### config.mk
export PLATFORM = asap7
export DESIGN_NAME = link_game_ctrl
export DESIGN_NICKNAME = d
export VERILOG_FILES = /design/src/rtl/link_game_ctrl.sv
export SDC_FILE = /design/constraint.sdc
export NUM_CORES = 1
export LEC_CHECK = 0
export BUFFER_PORTS_ARGS = -buffer_cell BUFx2_ASAP7_75t_R
export CAP_MARGIN = 40
export CELL_PAD_IN_SITES_DETAIL_PLACEMENT = 1
export CELL_PAD_IN_SITES_GLOBAL_PLACEMENT = 1
export CORE_AREA = 3 3 11.8 12
export CORNER = BC
export CTS_CLUSTER_DIAMETER = 25
export DETAILED_ROUTE_END_ITERATION = 12
export DIE_AREA = 0 0 14.8 15
export GPL_TIMING_DRIVEN = 0
export PLACE_DENSITY = 0.88
export SKIP_CTS_REPAIR_TIMING = 1
export SLEW_MARGIN = 15
export SYNTH_ARGS = -nofsm -noshare
export SYNTH_HDL_FRONTEND = slang
export SYNTH_SLANG_ARGS = --single-unit
### constraint.sdc
# times in ps, capacitances in fF
create_clock -name clock -period 650 [get_ports clock]
set_clock_uncertainty 15 [all_clocks]
set_input_delay 130 -clock clock [delete_from_list [all_inputs] [get_ports clock]]
set_output_delay 130 -clock clock [all_outputs]
set_load 2 [all_outputs]
### src/rtl/link_game_ctrl.sv
// link_game_ctrl
//   Top-level sequencer for the game. Once per frame tick it walks the
//   player-character datapath, the collision detector and the map renderer
//   through one update: register action, check collision, apply action,
//   draw map, draw character. Each wait state has a watchdog so that a hung
//   unit cannot stall the game.
//
// Parameters
//   FRAME_TICKS  clock cycles per game frame (>= 2)
//   TICK_W       width of the frame counter (2^TICK_W >= FRAME_TICKS)
//   TIMEOUT      max cycles spent in any wait state before forced advance
//   TMO_W        width of the wait counter (2^TMO_W >= TIMEOUT)
//
// Ports
//   clock            in   system clock
//   reset            in   synchronous, active-high reset
//   start            in   level; leaves S_RESET when high
//   collision_done   in   collision detector finished
//   map_done         in   map renderer finished
//   draw_done        in   character sprite finished drawing
//   init .. draw_char out one-hot state strobes (none high in S_RESET)
//   overrun_count    out  saturating count of ticks lost while one was pending
//   timeout_err      out  sticky; set when a wait state is force-advanced
module link_game_ctrl #(
    parameter int FRAME_TICKS = 833333,
    parameter int TICK_W      = 20,
    parameter int TIMEOUT     = 200000,
    parameter int TMO_W       = 18
) (
    input  logic       clock,
    input  logic       reset,
    input  logic       start,
    input  logic       collision_done,
    input  logic       map_done,
    input  logic       draw_done,
    output logic       init,
    output logic       idle,
    output logic       reg_action,
    output logic       check_collision,
    output logic       apply_action,
    output logic       draw_map,
    output logic       draw_char,
    output logic [7:0] overrun_count,
    output logic       timeout_err
);

    typedef enum logic [2:0] {
        S_RESET,
        S_INIT,
        S_IDLE,
        S_REG,
        S_COLL,
        S_APPLY,
        S_MAP,
        S_CHAR
    } state_t;

    localparam logic [TICK_W-1:0] FRAME_LAST = TICK_W'(FRAME_TICKS - 1);
    localparam logic [TMO_W-1:0]  TMO_LAST   = TMO_W'(TIMEOUT - 1);

    state_t             state;
    state_t             state_nxt;
    logic [TICK_W-1:0]  frame_cnt;
    logic [TMO_W-1:0]   wait_cnt;
    logic               pending;
    logic               tick;
    logic               in_wait;
    logic               wait_done;
    logic               timeout;
    logic               advance;

    // Strobe pattern {init, idle, reg, coll, apply, map, char} for a state.
    function automatic logic [6:0] strobes_for(input state_t s);
        logic [6:0] r;
        r = 7'b0000000;
        case (s)
            S_INIT:  r = 7'b1000000;
            S_IDLE:  r = 7'b0100000;
            S_REG:   r = 7'b0010000;
            S_COLL:  r = 7'b0001000;
            S_APPLY: r = 7'b0000100;
            S_MAP:   r = 7'b0000010;
            S_CHAR:  r = 7'b0000001;
            default: r = 7'b0000000;
        endcase
        return r;
    endfunction

    always_comb begin
        // The frame counter only runs once the game is out of reset/init.
        tick = (state != S_RESET) && (state != S_INIT) && (frame_cnt == FRAME_LAST);

        in_wait   = 1'b0;
        wait_done = 1'b0;
        case (state)
            S_COLL: begin
                in_wait   = 1'b1;
                wait_done = collision_done;
            end
            S_MAP: begin
                in_wait   = 1'b1;
                wait_done = map_done;
            end
            S_CHAR: begin
                in_wait   = 1'b1;
                wait_done = draw_done;
            end
            default: begin
                in_wait   = 1'b0;
                wait_done = 1'b0;
            end
        endcase

        // Watchdog fires on the last allowed cycle only if the unit is still busy.
        timeout = in_wait && !wait_done && (wait_cnt == TMO_LAST);
        advance = wait_done || timeout;

        state_nxt = state;
        case (state)
            S_RESET: if (start) state_nxt = S_INIT;
            S_INIT:  state_nxt = S_IDLE;
            S_IDLE:  if (tick || pending) state_nxt = S_REG;
            S_REG:   state_nxt = S_COLL;
            S_COLL:  if (advance) state_nxt = S_APPLY;
            S_APPLY: state_nxt = S_MAP;
            S_MAP:   if (advance) state_nxt = S_CHAR;
            S_CHAR:  if (advance) state_nxt = S_IDLE;
            default: state_nxt = S_RESET;
        endcase
    end

    always_ff @(posedge clock) begin
        if (reset) begin
            state         <= S_RESET;
            init          <= 1'b0;
            idle          <= 1'b0;
            reg_action    <= 1'b0;
            check_collision <= 1'b0;
            apply_action  <= 1'b0;
            draw_map      <= 1'b0;
            draw_char     <= 1'b0;
            frame_cnt     <= '0;
            wait_cnt      <= '0;
            pending       <= 1'b0;
            overrun_count <= 8'd0;
            timeout_err   <= 1'b0;
        end else begin
            state <= state_nxt;
            // Strobes are loaded from the next state so they always match the
            // state register without a combinational decode on the outputs.
            {init, idle, reg_action, check_collision,
             apply_action, draw_map, draw_char} <= strobes_for(state_nxt);

            if ((state == S_RESET) || (state == S_INIT) || tick)
                frame_cnt <= '0;
            else
                frame_cnt <= frame_cnt + TICK_W'(1);

            // A tick seen in IDLE goes straight to REG, so it never sets pending.
            if ((state == S_IDLE) && (state_nxt == S_REG))
                pending <= 1'b0;
            else if (tick)
                pending <= 1'b1;

            if (tick && pending && (state != S_IDLE) && (overrun_count != 8'hFF))
                overrun_count <= overrun_count + 8'd1;

            // Any state change restarts the count, so every wait state is
            // entered with a zero count.
            if (state_nxt != state)
                wait_cnt <= '0;
            else if (in_wait)
                wait_cnt <= wait_cnt + TMO_W'(1);

            if (timeout)
                timeout_err <= 1'b1;
        end
    end

endmodule

==> results of run 1 <==
-- worst paths after layout --
kind / cells after the start / startpoint / endpoint
setup / recovery: 6 / frame_cnt[0] / frame_cnt[19]
hold / removal: 1 / frame_cnt[18] / frame_cnt[18]
setup reg to reg: 6 / frame_cnt[0] / frame_cnt[19]
hold reg to reg: 1 / frame_cnt[18] / frame_cnt[18]
-- cell type report --
class                           instances  area (sq um)
Clock buffer                           14          1.71
Clock inverter                          2         0.146
Fill cell                             540          31.1
Sequential cell                        58          16.9
Buffer                                 10         0.729
Timing Repair Buffer                   21          1.53
Multi-Input combinational cell        195          20.2
Inverter                               32          1.40
Tap cell                               64          1.87
-- layer usage --
layer / vias to the layer above / share of wire (%) / global-route usage (%)
M4: 22 / 4.9 / 1.40
M5: 0 / 2.9 / 1.43
M7: - / 0 / 0
M6: 0 / 0 / 0
M1: 1085 / - / -
M2: 1464 / 39 / 8.31
M3: 84 / 53 / 8.47
-- Yosys cell counts, types with 4 or more instances --
library cell	instances	area, sq um
NOR3x1	4	0.642
OR4x1	10	1.02
DFFHQNx1	58	16.9
AND2x2	13	1.14
XNOR2x2	5	0.802
XOR2x2	5	0.802
BUFx2	10	0.729
AND5x1	6	0.700
OAI21x1	9	1.05
AOI211x1	4	0.700
OR3x1	14	1.22
AND4x1	7	0.714
AND3x1	37	3.24
INVx1	32	1.40
AO21x1	5	0.437
AOI21x1	6	0.700
NOR2x1	7	0.612
OA21x2	6	0.612
OR5x1	5	0.583
NAND2x1	27	2.36
OR2x2	9	0.787
-- report_power, final --
part / switching [mW] / leakage, nW / internal, mW / total, mW
Sequential: 0.00102 / 9.56 / 0.135 / 0.136
Combinational: 0.0115 / 16.1 / 0.00736 / 0.0189
Clock: 0.0518 / 1.49 / 0.0649 / 0.117
Total: 0.0643 / 27.1 / 0.207 / 0.272
-- worst reg2reg max path, delay by kind of cell (launching register included) --
family,cells,stage delay [ps]
xor gates and xnor gates,1,13
and+or+nand+nor,5,198
DFF,1,54
-- per-stage QoR --
step | cell area, sq um | setup WS [ps] | cells | utilization [%]
2_1_floorplan | 39.2 | 353 | 295 | -
3_3_place_gp | 42.6 | 324 | 380 | 56.4
3_5_place_dp | 42.6 | 322 | 380 | 56.4
4_1_cts | 44.5 | 366 | 396 | 58.8
5_1_grt | 44.5 | 360 | 396 | 58.8
6_report | 44.5 | 366 | 396 | 58.8
-- logic make-up after synthesis --
family / count (synthesis) / synth area share (%)
XOR/XNOR: 11 / 4.54
AND/OR/NAND/NOR: 151 / 37.1
flip-flops: 58 / 43.1
buffers and inverters: 42 / 5.43
AO/OA/AOI/OAI: 33 / 9.82
-- cell usage in the layout, fill, tap and decap left out, types with 4 or more instances in the layout --
| cell | count |
|---|---|
| AND5x1 | 6 |
| INVx1 | 32 |
| AOI211x1 | 4 |
| BUFx12 | 4 |
| NOR3x1 | 4 |
| NOR2x1 | 7 |
| DFFHQNx1 | 58 |
| OR5x1 | 5 |
| XNOR2x2 | 5 |
| XOR2x2 | 5 |
| AND2x2 | 13 |
| AND3x1 | 37 |
| OAI21x1 | 9 |
| AOI21x1 | 6 |
| OR2x2 | 9 |
| OA21x2 | 6 |
| OR4x1 | 10 |
| AO21x1 | 5 |
| OR3x1 | 14 |
| NAND2x1 | 27 |
| AND4x1 | 7 |
| BUFx2 | 40 |
-- sequential cells by signal (all words and copies together) (netlist names) --
name and count:
pending 1, idle 1, wait_cnt 18, state 3
timeout_err 1, reg_action 1, apply_action 1, frame_cnt 20
draw_map 1, overrun_count 8, draw_char 1, init 1
check_collision 1
==> results.toml, run 1 <==
[routing]
drc = 0
dr.pass1.iters = 2
dr_wl_m4_microns = 35
wirelength_m2_microns = 277
drt-initial-drc-count = 67
wl_m3_microns = 377
drtAntennaViolNets = 0
avgViaCountPerCell = 6.70
wire_per_inst_microns = 1.80
routed_wl_microns = 712
num_vias = 2655

[global_route]
first_global_vias = 2611
grt_max_degree = 11
grt_first_pass_wirelength_microns = 1200
grt_usage_pct = 4.07
overflow = 0

[yosys]
async_flop_share_pct = 0
synthFlopType = "DFFHQNx1"
syn_area_per_cell_sq_um = 0.133
syn_area_sq_um = 39.2
ys_types = 30
ys_seq_area_share_pct = 43.1
synth-warning-count = 1
ys_ff_latch = 58
syn_nets = 301
syn_inst = 295

[worst_setup_path]
cp-end-kind = "flop"
cp_max_fo = 6
crit_family = "simple AND/OR/NAND/NOR gates"
slowest_stage = "DFFHQNx1"
arrival_ps = 308
cpPeakStageDelay_ps = 54
cp_data_required_time_ps = 674
cpMostUsedCell = "OR5x1"
rrSetupSlack_ps = 366
critical_path_class = "flop to flop"
path_cells = "OR5x2 -> OR5x1 -> OR4x2 -> OR5x1 -> XNOR2x1 -> AND2x4"
worst-path-buf-inv = 0
start_kind = "flop"

[run_status]
outcome = "complete, no violations"

[layout]
num_antenna_cells = 0
nets = 333
area_growth_pct = 13.4
layout-drive-gt1-share_pct = 29.8

[clocking]
clock_sinks = 58
clock_latency_ps = 45
clk_path_buf_depth = 2
htreeDepth = 3
clk_pin_slew_worst_paths_ps = 23
root_buffer = "BUFx2"
tritoncts = "done"
numCtsBuffers = 9

[power]
finalPower_mw = 0.272
vdd_drop_max_v = 0.00137
leakage_nw = 27.1
power.density_mw_per_mm2 = 6110

[floorplan]
die_height_microns = 15
die_x_microns = 14.8
rows = 32
start_util_pct = 51.9
die_area_sq_um = 222
core-area_sq_um = 75.6
io_pins = 22

[place]
io_buffers = 21
dp_hpwl_microns = 552
place_congestion = 0.522

[sta]
hold_violations = 0
post-route-period-util_pct = 43.7
setup_tns_ps = 0
worst_hold_slack_ps = 24.6
max-slew-margin-rel_pct = 84.9
drv_slew = 0
min_period_ps = 284
rsz0062_at_grt = "false"
worst_pin_slew_ps = 48.3
final-setup-viol-count = 0
max_freq_ghz = 3.52

[run]
drv_cap = 0

[worst_hold_path]
min-delay-path-class = "flop to flop"
No activity file was read; power rests on OpenSTA's default activity.
==> run 2, diff against run 1 <==
CORE_AREA = 3 3 12.7 12.9   (was 3 3 11.8 12)
DIE_AREA = 0 0 15.7 15.9   (was 0 0 14.8 15)
PLACE_DENSITY = 0.78   (was 0.88)
clock period = 240 ps   (was 650 ps; I/O delays follow)
==> run 2 against run 1 <==
  * The run now ends with setup timing unresolved
  * Die area grew 12%
  * First-iteration DRC count shrank 22%
  * Combinational power grew to 3.0 times the previous value
  * Global-route usage shrank 0.53 points
  * Critical path depth is the same
  * Power grew to 2.7 times the previous value
  * Design area grew 4.9%
  * Core utilization shrank 7.8 points
  * Highest routed layer unchanged
==> results.toml, run 2 (synthesis results as in run 1) <==
[routing]
routed_wl_microns = 738
num_vias = 2696
drtAntennaViolNets = 0
avgViaCountPerCell = 6.42
wire_per_inst_microns = 1.76
dr.pass1.iters = 3
drc = 0
drt-initial-drc-count = 52

[layout]
layout-drive-gt1-share_pct = 35.7
final_cell_mix = "DFFHQNx1, AND3x1, BUFx2"
largest_reg_flops = 20
final_common_cell = "DFFHQNx1"
final_cell_area_sq_um = 46.6
fillers = 606
reg_top3 = "frame_cnt (20), wait_cnt (18), overrun_count (8)"
nets = 351
num_antenna_cells = 0
area_growth_pct = 18.9
max_flop_register = "frame_cnt"

[worst_hold_path]
min_from = "start"
min_to = "init"
min-delay-path-class = "primary input to flop"
whs_path_depth = 2

[worst_setup_path]
path_cells = "OR5x2 -> OR5x1 -> OR4x2 -> OR5x1 -> XNOR2x1 -> AND2x4"
cp-end-kind = "flop"
cp_max_fo = 5
cpMostUsedCell = "OR5x1"
crit_family = "simple AND/OR/NAND/NOR gates"
cpPeakStageDelay_ps = 51
cp-startpoint = "frame_cnt[0]"
critical_path_class = "flop to flop"
arrival_ps = 292
worst-path-buf-inv = 0
start_kind = "flop"
timing.rr.end = "frame_cnt[19]"
reg2reg_depth = 6
reg2reg_from = "frame_cnt[0]"
cp_data_required_time_ps = 265
slowest_stage = "DFFHQNx2"
rrSetupSlack_ps = -27

[place]
io_buffers = 21
dp_hpwl_microns = 539
place_congestion = 0.530
dpl_cell_area_sq_um = 42.9
pre_cts_ws_ps = -43.3

[sta]
final-setup-viol-count = 14
post-route-period-util_pct = 111
max-slew-margin-rel_pct = 84.7
rsz0062_at_grt = "true"
worst_slack_ps = -26.9
min_period_ps = 267
hold_violations = 0
drv_slew = 0
max_freq_ghz = 3.75
worst_pin_slew_ps = 48.9

[clocking]
clock_latency_ps = 47
numCtsBuffers = 9
htreeDepth = 3
clk_path_buf_depth = 2
root_buffer = "BUFx2"
clk_pin_slew_worst_paths_ps = 24
clock_sinks = 58
tritoncts = "done"

[floorplan]
start_util_pct = 42.9
core-area_sq_um = 91.3
die_x_microns = 15.7
rows = 35
io_pins = 22
die_area_sq_um = 250
die_height_microns = 15.9

[run_status]
outcome = "complete, but fails checks"
violations = "setup timing"

[power]
power.density_mw_per_mm2 = 15500
p_sw_share_pct = 25.8
p_clk_share_pct = 41.1
p_seq_share_pct = 51.0
leakage_nw = 30.4
p_sw_mw = 0.187
p_int_mw = 0.536
pwr-share-comb_pct = 7.9
finalPower_mw = 0.723
vdd_drop_max_v = 0.00426

[run]
drv_cap = 0

[global_route]
grt_usage_pct = 3.53
overflow = 0
grt_max_degree = 12
grt_first_pass_wirelength_microns = 1170
first_global_vias = 2636
-- run 2: changes by cell type in the layout (fill, tap and decap cells not counted), moves of 2 or more --
cell,change
DFFHQNx1,-5
BUFx3,+21
DFFHQNx2,+5
INVx3,+2
BUFx12,-3
BUFx2,-5
-- run 2: cell type report --
cell class | count | area (sq um) | share of cell area [%]
Multi-Input combinational cell | 195 | 20.5 | 43.9
Sequential cell | 58 | 17.0 | 36.4
Timing Repair Buffer | 39 | 3.16 | 6.79
Tap cell | 70 | 2.04 | 4.38
Inverter | 32 | 1.40 | 3.00
Clock buffer | 11 | 1.33 | 2.85
Buffer | 10 | 0.831 | 1.78
Clock inverter | 5 | 0.394 | 0.844
-- run 2: worst max path at each step --
stage / cells after the start / slack [ps] / end
3_3_place_gp: 6 / -42 / frame_cnt[19]
4_1_cts: 6 / -40 / frame_cnt[19]
3_5_place_dp: 6 / -43 / frame_cnt[19]
5_1_grt: 6 / -31 / frame_cnt[19]
2_1_floorplan: 6 / -34 / frame_cnt[19]
6_report: 6 / -27 / frame_cnt[19]
-- run 2: metal layers --
metal	track usage (%)	wire (microns)	share of wire, %	up-vias
M1	-	-	-	1120
M2	7.46	298	40	1470
M3	7.14	375	51	86
M4	1.15	42	5.7	20
M5	1.34	20	2.7	0
M6	0	0	0	0
M7	0	0	0	-
-- run 2: power by group through the flow --
| stage | Clock [mW] | Sequential (mW) | Combinational [mW] |
|---|---|---|---|
| global placement | 0 | 0.384 | 0.0521 |
| finish | 0.297 | 0.369 | 0.0571 |
| global route | 0.312 | 0.369 | 0.0600 |
| floorplan | 0 | 0.384 | 0.0433 |
| CTS | 0.301 | 0.369 | 0.0526 |
| detailed placement | 0 | 0.384 | 0.0524 |
-- run 2: stage by stage --
step | instances | util (%) | TNS (ps) | hold slack, ps
detailed placement | 386 | 46.9 | -272 | 24.3
global route | 420 | 51.0 | -224 | 1.54
global placement | 386 | 46.9 | -249 | 24.3
floorplan | 295 | - | -88.1 | 22.7
finish | 420 | 51.0 | -111 | 4.14
CTS | 402 | 48.8 | -246 | 3.10
